[src/rtl/conv_result_capture.sv]
// Capture side of the convolution result stream: frame checking, result buffer and read port.
// Defining CONV_CHECKSUM_EN adds a running 16-bit sum of the accepted elements.
module conv_result_capture #(
  parameter int unsigned ACC_WIDTH = 12,
  parameter int unsigned OUT_M     = 8,
  parameter int unsigned OUT_N     = 10
) (
  input  logic                                 clk,
  input  logic                                 rst_n,
  input  logic                                 clear,
  input  logic                                 in_valid,
  input  logic [ACC_WIDTH-1:0]                 in_elem,
  input  logic                                 in_row_end,
  input  logic                                 in_last,
  input  logic [3:0]                           in_row_idx,
  input  logic [3:0]                           in_col_idx,
  input  logic                                 rd_en,
  input  logic [3:0]                           rd_row,
  input  logic [3:0]                           rd_col,
  output logic [ACC_WIDTH-1:0]                 rd_data,
  output logic                                 rd_valid,
  output logic                                 capturing,
  output logic                                 frame_done,
  output logic                                 frame_err,
  output logic [$clog2(OUT_M*OUT_N+1)-1:0]     elem_count,
  output logic [ACC_WIDTH-1:0]                 max_elem,
  output logic [3:0]                           max_row,
  output logic [3:0]                           max_col,
  output logic [15:0]                          checksum
);

  localparam int unsigned Depth = OUT_M * OUT_N;
  localparam int unsigned AddrW = $clog2(Depth);
  localparam int unsigned CntW  = $clog2(Depth + 1);

  typedef enum logic [1:0] {StIdle, StCapt, StDone, StErr} state_e;

  state_e               state_q, state_d;
  logic [3:0]           exp_row_q, exp_row_d;
  logic [3:0]           exp_col_q, exp_col_d;
  logic [CntW-1:0]      count_q, count_d;
  logic [ACC_WIDTH-1:0] max_q, max_d;
  logic [3:0]           max_row_q, max_row_d;
  logic [3:0]           max_col_q, max_col_d;

  logic [ACC_WIDTH-1:0] mem [Depth];
  logic                 last_col, last_row, beat_legal, wr_en, rd_in_range;
  logic [AddrW-1:0]     wr_addr, rd_addr;

  assign last_col   = (exp_col_q == 4'(OUT_N - 1));
  assign last_row   = (exp_row_q == 4'(OUT_M - 1));
  assign beat_legal = (in_row_idx == exp_row_q) && (in_col_idx == exp_col_q) &&
                      (in_row_end == last_col) && (in_last == (last_row && last_col));
  assign wr_addr    = AddrW'(exp_row_q) * AddrW'(OUT_N) + AddrW'(exp_col_q);
  assign rd_addr    = AddrW'(rd_row) * AddrW'(OUT_N) + AddrW'(rd_col);
  assign rd_in_range = (rd_row < 4'(OUT_M)) && (rd_col < 4'(OUT_N));

  always_comb begin
    state_d   = state_q;
    exp_row_d = exp_row_q;
    exp_col_d = exp_col_q;
    count_d   = count_q;
    max_d     = max_q;
    max_row_d = max_row_q;
    max_col_d = max_col_q;
    wr_en     = 1'b0;
    if (clear) begin
      // clear beats any coincident element, which is simply dropped
      state_d   = StCapt;
      exp_row_d = '0;
      exp_col_d = '0;
      count_d   = '0;
      max_d     = '0;
      max_row_d = '0;
      max_col_d = '0;
    end else if (in_valid) begin
      case (state_q)
        StCapt: begin
          if (beat_legal) begin
            wr_en   = 1'b1;
            count_d = count_q + 1'b1;
            if (last_col) begin
              exp_col_d = '0;
              exp_row_d = exp_row_q + 4'd1;
            end else begin
              exp_col_d = exp_col_q + 4'd1;
            end
            if ((in_elem > max_q) || (count_q == '0)) begin
              max_d     = in_elem;
              max_row_d = exp_row_q;
              max_col_d = exp_col_q;
            end
            if (in_last) state_d = StDone;
          end else begin
            state_d = StErr;
          end
        end
        StDone:  state_d = StErr;
        default: ;
      endcase
    end
  end

  always_ff @(posedge clk or negedge rst_n) begin
    if (!rst_n) begin
      state_q   <= StIdle;
      exp_row_q <= '0;
      exp_col_q <= '0;
      count_q   <= '0;
      max_q     <= '0;
      max_row_q <= '0;
      max_col_q <= '0;
    end else begin
      state_q   <= state_d;
      exp_row_q <= exp_row_d;
      exp_col_q <= exp_col_d;
      count_q   <= count_d;
      max_q     <= max_d;
      max_row_q <= max_row_d;
      max_col_q <= max_col_d;
    end
  end

  always_ff @(posedge clk) begin
    if (wr_en) mem[wr_addr] <= in_elem;
  end

  // Read samples the array before the same-edge write lands, so it returns old data
  always_ff @(posedge clk or negedge rst_n) begin
    if (!rst_n) begin
      rd_valid <= 1'b0;
      rd_data  <= '0;
    end else begin
      rd_valid <= rd_en;
      if (rd_en) rd_data <= rd_in_range ? mem[rd_addr] : '0;
    end
  end

`ifdef CONV_CHECKSUM_EN
  logic [15:0] sum_q;
  always_ff @(posedge clk or negedge rst_n) begin
    if (!rst_n) begin
      sum_q <= '0;
    end else if (clear) begin
      sum_q <= '0;
    end else if (wr_en) begin
      sum_q <= sum_q + 16'(in_elem);
    end
  end
  assign checksum = sum_q;
`else
  assign checksum = '0;
`endif

  assign capturing  = (state_q == StCapt);
  assign frame_done = (state_q == StDone);
  assign frame_err  = (state_q == StErr);
  assign elem_count = count_q;
  assign max_elem   = max_q;
  assign max_row    = max_row_q;
  assign max_col    = max_col_q;

endmodule

[config.mk]
export PLATFORM = ihp-sg13g2
export DESIGN_NAME = conv_result_capture
export DESIGN_NICKNAME = d
export VERILOG_FILES = /design/src/rtl/conv_result_capture.sv
export SDC_FILE = /design/constraint.sdc
export NUM_CORES = 1
export LEC_CHECK = 0
export BUFFER_PORTS_ARGS = -buffer_cell sg13g2_buf_4
export CORE_ASPECT_RATIO = 0.75
export CORE_UTILIZATION = 40
export CTS_CLUSTER_SIZE = 8
export DETAILED_ROUTE_END_ITERATION = 12
export HOLD_SLACK_MARGIN = 0.12
export PLACE_DENSITY_LB_ADDON = 0.3
export SYNTH_ARGS = -nofsm -noshare
export SYNTH_HDL_FRONTEND = slang
export SYNTH_SLANG_ARGS = --single-unit
[constraint.sdc]
create_clock -name clk -period 3.8 [get_ports clk]
set_input_delay 0.19 -clock clk [delete_from_list [all_inputs] [get_ports clk]]
set_output_delay 0.19 -clock clk [all_outputs]
set_load 0.02 [all_outputs]
# Yosys cells after proc, flatten, opt, wreduce, memory -nomap -nowiden
# Memory sizes are Yosys's and may differ from the RTL's.
# Cells that the tools add are included.
[totals]
register_bits = 50
ramBits = 960
wordCells = 88
n_memories = 1
[memory_table]
columns = ["name", "depth", "word_bits", "rd", "rd_ports_with_merged_regs", "write_ports", "line", "rtl"]
rows = [
  ["mem", 80, 12, 1, 0, 1, "46", "logic [ACC_WIDTH-1:0] mem [Depth];"],
]
[op_classes]
add_sub_neg = 5
mul = 2
magnitude_cmp = 3
n_eq_ne = 10
muxes = 41
n_reduce_logical = 17
[ops]
columns = ["cell", "n"]
rows = [
  ["two-way mux 4 bit", 20],
  ["two-way mux 12 bit", 6],
  ["two-way mux 7 bit", 4],
  ["adder 7 x 4 -> 7 bit", 2],
  ["> comparator 12 bit", 1],
  ["multiplier 4 x 3 -> 6 bit (second input constant)", 2],
  ["nonzero test 2 bit", 5],
  ["adder 4 x 1 -> 4 bit (second input constant)", 2],
  ["== test 4 bit", 2],
  ["less-than comparator 4 bit (second input constant)", 2],
  ["two-way mux 2 bit", 4],
  ["AND reduction 4 bit", 2],
  ["adder 7 x 1 -> 7 bit (second input constant)", 1],
  ["logical NOT 7 bit", 1],
  ["two-way mux 1 bit", 6],
  ["AND reduction 3 bit", 2],
  ["logical AND 1 bit", 5],
  ["== test 2 bit (second input constant)", 2],
  ["== test 4 x 3 -> 1 bit (second input constant)", 1],
  ["== test 4 bit (second input constant)", 1],
  ["inequality test 4 bit (second input constant)", 1],
  ["one-hot mux 2 bit (2 select lines)", 1],
  ["nonzero test 3 bit", 1],
  ["== test 1 bit", 2],
  ["other kinds (2)", 2],
]

# Logic depth before layout (Yosys ltp)
# Gate-level depths: netlist of the first run.
[logic_depth]
ltp_word = 10
ltp_mapped = 15
ltp_nobuf = 8

# Least setup slack after synthesis of the first run
# No wires, ideal clock.
[synth_path]
path_kind = "register to register"
startpoint = "reg exp_col_q[2]"
endpoint = "mem mem[14][10]"
setup_ps = 122
t_arrival_ps = 1653
required_time_ps = 3678
slack_ps = 2025
path_stages_with_launch = 15
n_path_buf = 6
synth_period_minus_slack_ps = 1775
cell_sequence = "dfrbpq_1 > buf_8 > nand2b_1 > buf_4 > nor4_2 > xnor2_1 > nand4_1 > buf_4 > nor3_2 > buf_8 > nand2_2 > buf_4 > nor2_2 > buf_8 > mux2_1"
[synth_via]
elab_chain_cells = 10
word_cells_on_any_way = 15
[synth_rtl]
columns = ["item", "line", "rtl"]
rows = [
  ["start: declaration", "40", "logic [3:0] exp_col_q, exp_col_d;"],
  ["start signal: assignment", "116", "exp_col_q <= exp_col_d;"],
  ["== test 4 bit, on equally long branches", "50, 52", ""],
  ["== test 1 bit (tied with other cells)", "53", "(in_row_end == last_col) && (in_last == (last_row && last_col));"],
  ["logical AND 1 bit / == test 1 bit (equally long branches)", "52, 53", ""],
  ["logical AND 1 bit", "53", ""],
  ["two-way mux 1 bit", "79", "if (beat_legal) begin"],
  ["two-way mux 1 bit", "77", "case (state_q)"],
  ["two-way mux 1 bit", "76", "end else if (in_valid) begin"],
  ["two-way mux 1 bit", "67", "if (clear) begin"],
  ["two-way mux 1 bit", "125", "if (wr_en) mem[wr_addr] <= in_elem;"],
  ["two-way mux 1 bit (implied by the code)", "125", ""],
  ["end: declaration", "46", ""],
]
# Several ways; a longest one is shown, not always the timed one.

# Worst setup path after layout of the first run
[layout_path]
startpoint = "reg exp_col_q[1]"
endpoint = "mem mem[55][6]"
# Same word-level chain as after synthesis.

==> summary.txt, run 1 <==
Root Buffer = buf_16
IO Port Bufs = 77
CTS tree = done
crit-path cells = buf_1, buf_1, a21oi_1, o21ai_1, o21ai_1, xnor2_1, buf_1, nor2_1, buf_1, nor2b_2, buf_1, mux2_1
Top cell by count, worst path = buf_1
gr usage total = 8.64%
Worst-Skew Late Latency = 420 ps
final net count = 5,059
final setup skew = 15.5 ps
Crit Reg-Reg Endpoint = mem[55][6]
Hold Violations, Final = 0
critical path arrival = 3180 ps
Slew headroom = 60.1%
first-pass GRT wire length = 262 mm
RSZ-0062 raised after global routing = no
Post-CTS Setup Repair Bufs = 0
synth top area cells = dfrbpq_1, mux2_1, mux4_1, buf_1, buf_8
setup_tns = 0 ps
Main synth FF type = dfrbpq_1
Worst Hold Class = input pin to register
multi-input combinational cell area = 35,200 um^2
DIE AREA = 262,000 um^2
antenna viol nets, final = 0
Ant. Diodes = 0
Metal3 WL = 93.2 mm
Initial DRT Pass Iterations = 5
Top Metal Used = Metal5
design area = 106,000 um^2
total gr overflow = 0
Sequential Area = 49,500 um^2
Tcrit/Tclk final = 75.9%
simple-gate share of the synthesized area = 6.69%
Bufs and invs on worst path = 5
Setup Crit Path Kind = register to register
Synth Instances = 3,772
violated checks = max-fanout violations
critical path's top delay family = buffers and inverters
IO Pins = 94
area of the mapped netlist = 90,900 um^2
Iteration-0 DRC Markers = 1,177
R2R setup slack = 920 ps
Syn-to-layout area delta = 16.5%
post-synth top area share = 54.4%
DR vias = 29.9k
dominant cell type by area after synthesis = dfrbpq_1
synth unique cells = 38
vias per inst = 5.95
num tapcells = 0
Pins Over Slew Limit = 0
Final Non-Filler Cells = 5,024
CORE AREA = 225,000 um^2
Cell Area, Placed = 97,500 um^2
clk slew on worst S/H paths = 20 ps
FF-to-FF path depth = 12
CP Data Required Time = 4090 ps
worst reg2reg startpoint = exp_col_q[1]
initial core utilization = 40.5%
flop and latch count out of synthesis = 1,010
deepest clock path buffer count = 4
WHS Path Cells = 5
worst-path fanout max = 8
final number of setup-violating endpoints = 0
Critical-path top delay cell = nor2_1
drt total wl = 178 mm
Metal4 wire length = 1.59 mm
row count = 108
status = complete, but fails checks
fillcell total = 12.2k
placed cells = 4,828
crit path time final = 2880 ps
Remaining DRCs = 0
Synth Area per Inst = 24.1 um^2
Tightest Pin Transition = 1000 ps
WHS Endpoint = rd_data[6]
power density cells = 246 nW/um^2
Max Cap Viol = 0
largest family of logic cells by synthesized area = multiplexers
share of cells above drive strength 1 = 6.87%
max-fanout violation count = 1
Placer Congestion = 0.472
H-tree levels = 5
CTS buffer count = 176
Compound-Gate Fraction of Synth Area = 1.97%
number of global-route vias before repair = 33.3k
WL Metal2 = 82.6 mm
yosys warns = 1
CP Capture Type = register
Startpoint Class = register
DP Worst Slack = 522 ps
slowest stage delay, CP = 400 ps
setup ws final = 915 ps
worst vdd rail ir drop = 0.00656 V
mux contribution to synthesized area = 29.5%
Hold Startpoint = rd_col[3]
leakage = 8.13 uW
register area share after synthesis = 54.4%
# clock sinks = 1,010
final core occ = 47.1%
initial antenna violation count = 1
fmax = 347 MHz
largest net degree at the start of global routing = 17
detailed-placement wirelength estimate = 137 mm
Routed WL per cell = 35.4 um
xor-xnor portion of the synthesized cell area = 0.623%
die width = 585 um
Die H = 448 um
worst max-delay path by stage:
stage                        endpoint  cells after the start    startpoint  slack [ps]
after floorplan           mem[14][10]                     14  exp_col_q[2]        2020
after global placement     rd_data[9]                     12     rd_col[1]         530
after detailed placement   rd_data[9]                     12     rd_col[1]         520
after CTS                  mem[63][4]                      9  exp_col_q[2]         810
after global routing        mem[6][6]                     10  exp_col_q[2]         590
final                      mem[55][6]                     12  exp_col_q[1]         920
cell usage after synthesis, types with 2 or more instances:
cell / count
mux2_1: 1047
dfrbpq_1: 1010
buf_1: 261
inv_1: 227
mux4_1: 204
nand2_1: 90
nand3_1: 80
buf_8: 77
buf_2: 73
o21ai_1: 69
a22oi_1: 68
nand2b_1: 67
nor2_1: 56
nand4_1: 53
or3_1: 49
nand2_2: 38
buf_4: 37
and2_1: 35
xnor2_1: 32
or2_1: 27
nor2_2: 24
nand3b_1: 23
a21oi_1: 21
or4_1: 20
and4_1: 16
nor3_1: 16
a221oi_1: 10
nor2b_1: 9
a21o_1: 7
xor2_1: 7
nor4_1: 6
and3_1: 4
nor2b_2: 3
nor3_2: 2
repair_timing:
action / CTS / global route
gates resized for setup: 0 / 0
hold endpoints to repair: 88 / 0
hold buffers: 18 / 0
per-layer routing:
layer   up-vias  GRT usage (%)
Metal1    15818              -
Metal2    13821           17.9
Metal3      258           16.6
Metal4        8         0.0251
Metal5        -         0.0642
worst min-delay path: stages:
cell	delay (ps)
buf_4	80
o21ai_1	70
nand3_1	60
or2_1	140
o21ai_1	80
per-stage QoR:
stage,hold WS (ps),total power [uW]
floorplan,222,15600
global placement,285,16000
detailed placement,291,16000
CTS,137,26100
global route,173,26600
finish,248,26100
layout make-up:
| class | instances | share of cell area (%) |
|---|---|---|
| clock buffers | 178 | 7.63 |
| flip-flops and latches | 1010 | 46.7 |
| multi-input cells | 2084 | 33.3 |
| inverters | 227 | 1.17 |
| repair buffers | 549 | 4.51 |
| tie cells | 976 | 6.69 |
report_power, final:
part / switching, uW / internal, uW
registers: 6.55 / 14400
logic: 799 / 657
clock network: 3350 / 6820
kinds of logic (layout without fill, tap and decap cells):
kind of cell	after synthesis	count (layout)
AND/OR/NAND/NOR	619	619
AO/OA/AOI/OAI	175	175
buffers and inverters	676	954
multiplexers	1251	1251
flip-flops	1010	1010
other	2	976
XOR/XNOR	39	39
placed cells by master (no fill, tap or decap), types with 4 or more instances in the layout:
cell,n
inv_1,227
a21oi_1,21
nor2_2,24
or3_1,49
dfrbpq_1,1010
buf_2,18
and3_1,4
or2_1,27
a22oi_1,68
nand4_1,53
xor2_1,7
mux2_1,1047
dlygate4sd3_1,18
nand2_2,38
xnor2_1,32
buf_4,80
mux4_1,204
nor2b_1,9
nor2_1,56
nand2b_1,67
tielo,16
o21ai_1,69
tiehi,960
nand2_1,90
and2_1,35
or4_1,20
nor3_1,16
nand3_1,80
a21o_1,7
and4_1,16
nor4_1,6
buf_1,432
buf_16,178
a221oi_1,10
nand3b_1,23
state kept, by name, indices dropped and copies added (netlist names):
| name | count |
|---|---|
| elem_count | 7 |
| exp_col_q | 4 |
| exp_row_q | 4 |
| max_col | 4 |
| max_elem | 12 |
| max_row | 4 |
| mem | 960 |
| rd_data | 12 |
| rd_valid | 1 |
| state_q | 2 |
Power figures use the tool's default switching activity.
==> inputs of run 2 (changes only) <==
==> constraint.sdc (replaced) <==
create_clock -name clk -period 2.75 [get_ports clk]
set_input_delay 0.1375 -clock clk [delete_from_list [all_inputs] [get_ports clk]]
set_output_delay 0.1375 -clock clk [all_outputs]
set_load 0.02 [all_outputs]
==> run 2 against run 1 <==
Worst setup slack lost 680 ps. Largest power group unchanged. Total power is 38% higher. Die area unchanged. The run still ends with max-fanout violations unresolved. Critical endpoint is now mem[27][7]. Combinational power is 40% higher. Critical path type unchanged. First-iteration DRC count increased by 5.8%. Clock skew increased by 6.7 ps. Fmax rose by 15%. Global-route usage hardly changed.
==> summary.txt, run 2 (synthesis gave the netlist of run 1 again) <==
status = complete, but fails checks
violated checks = max-fanout violations
Worst Hold Class = input pin to register
DIE AREA = 262,000 um^2
R2R setup slack = 230 ps
Iteration-0 DRC Markers = 1,245
number of global-route vias before repair = 33.2k
Max Cap Viol = 0
num tapcells = 0
Largest Register = mem
leakage = 8.10 uW
deepest clock path buffer count = 4
Routed WL per cell = 35.3 um
Largest register FFs = 960
Root Buffer = buf_16
Tcrit/Tclk final = 91.5%
max-fanout violation count = 1
Syn-to-layout area delta = 17.1%
commonest cells after routing, fill and taps aside = mux2_1, dfrbpq_1, tiehi
drt total wl = 178 mm
CORE AREA = 225,000 um^2
CTS buffer count = 176
Tightest Pin Transition = 587 ps
antenna viol nets, final = 0
register share of total power = 55.3%
largest net degree at the start of global routing = 17
combinational fraction of design power = 5.7%
IO Port Bufs = 77
final number of setup-violating endpoints = 0
H-tree levels = 5
final setup skew = 22.2 ps
crit path time final = 2520 ps
fillcell total = 12.2k
fmax = 397 MHz
share of cells above drive strength 1 = 8.45%
clk slew on worst S/H paths = 30 ps
initial core utilization = 40.5%
Clock power frac = 39.0%
Pins Over Slew Limit = 0
Placer Congestion = 0.473
critical path arrival = 2810 ps
final core occ = 47.4%
Worst-Skew Late Latency = 430 ps
worst vdd rail ir drop = 0.00398 V
setup_tns = 0 ps
Startpoint Class = register
worst-path fanout max = 8
die width = 585 um
row count = 108
# clock sinks = 1,010
most common cell after layout, fill and taps aside = mux2_1
first-pass GRT wire length = 261 mm
CTS tree = done
detailed-placement wirelength estimate = 136 mm
Int Power = 30,300 uW
Remaining DRCs = 0
Hold Violations, Final = 0
final net count = 5,086
power density cells = 339 nW/um^2
Setup Crit Path Kind = register to register
Psw = 5790 uW
total gr overflow = 0
IO Pins = 94
CP Data Required Time = 3040 ps
Slew headroom = 76.6%
Die H = 448 um
switching share of power = 16.0%
gr usage total = 8.66%
CP Capture Type = register
Initial DRT Pass Iterations = 5
RSZ-0062 raised after global routing = no
vias per inst = 5.91
DR vias = 29.9k
initial antenna violation count = 0
==> run 2: path summary, 6_finish.rpt <==
kind | from | end | cells past startpoint
hold reg to reg | mem[79][10] | mem[79][10] | 2
max in group asynchronous | rst_n | elem_count[1] | 5
setup reg to reg | exp_col_q[1] | mem[27][7] | 11
setup / recovery | exp_col_q[1] | mem[27][7] | 11
hold / removal | rd_row[3] | rd_data[5] | 5
min in group asynchronous | rst_n | rd_data[7] | 2
==> run 2: critical path, cell delays in order, from the launching register on <==
cell and delay (ps):
dfrbpq_1 240, buf_1 170, buf_1 170, nand2_1 130, a221oi_1 120, a221oi_1 130
nor4_1 160, a21o_1 140, and2_1 330, nand3_1 440, buf_4 210, mux2_1 150
==> run 2: layout make-up <==
class	count	area [um^2]	area share, %
Sequential cell	1010	49500	46.5
Antenna cell	1	5.44	0.00511
Multi-Input combinational cell	2084	35200	33.1
Clock buffer	178	8070	7.59
Inverter	227	1240	1.16
Tie cell	976	7080	6.66
Timing Repair Buffer	576	5330	5.01
==> run 2: power groups by stage <==
| stage | clock [uW] | combinational (uW) | sequential (uW) |
|---|---|---|---|
| after floorplan | 0 | 1390 | 20100 |
| after global placement | 0 | 2010 | 20100 |
| after detailed placement | 0 | 2020 | 20100 |
| after CTS | 14200 | 2040 | 19900 |
| after global routing | 14700 | 2200 | 19900 |
| final | 14100 | 2050 | 19900 |
==> run 2: layer usage <==
metal   global-route usage (%)  routed length (um)
Metal5                       0                  24
Metal3                    16.7               94100
Metal2                    17.8               82300
Metal4                  0.0767                1950
==> run 2: through the flow <==
| step | instances | total power (uW) | instance area (um^2) | setup slack [ps] | hold WS [ps] |
|---|---|---|---|---|---|
| global placement | 4847 | 22100 | 97900 | 46.7 | 248 |
| global route | 5051 | 36900 | 106000 | 12.7 | 164 |
| floorplan | 4746 | 21500 | 98000 | 975 | 170 |
| detailed placement | 4847 | 22100 | 97900 | 50.5 | 249 |
| finish | 5052 | 36100 | 106000 | 233 | 241 |
| CTS | 5047 | 36100 | 106000 | 14.3 | 123 |
==> run 2: what timing repair did <==
action,CTS,global route
resized for setup,0,1
setup buffers,0,4
endpoints found under the hold margin,190,0
endpoints found under the setup margin,0,342
hold buffers,22,0
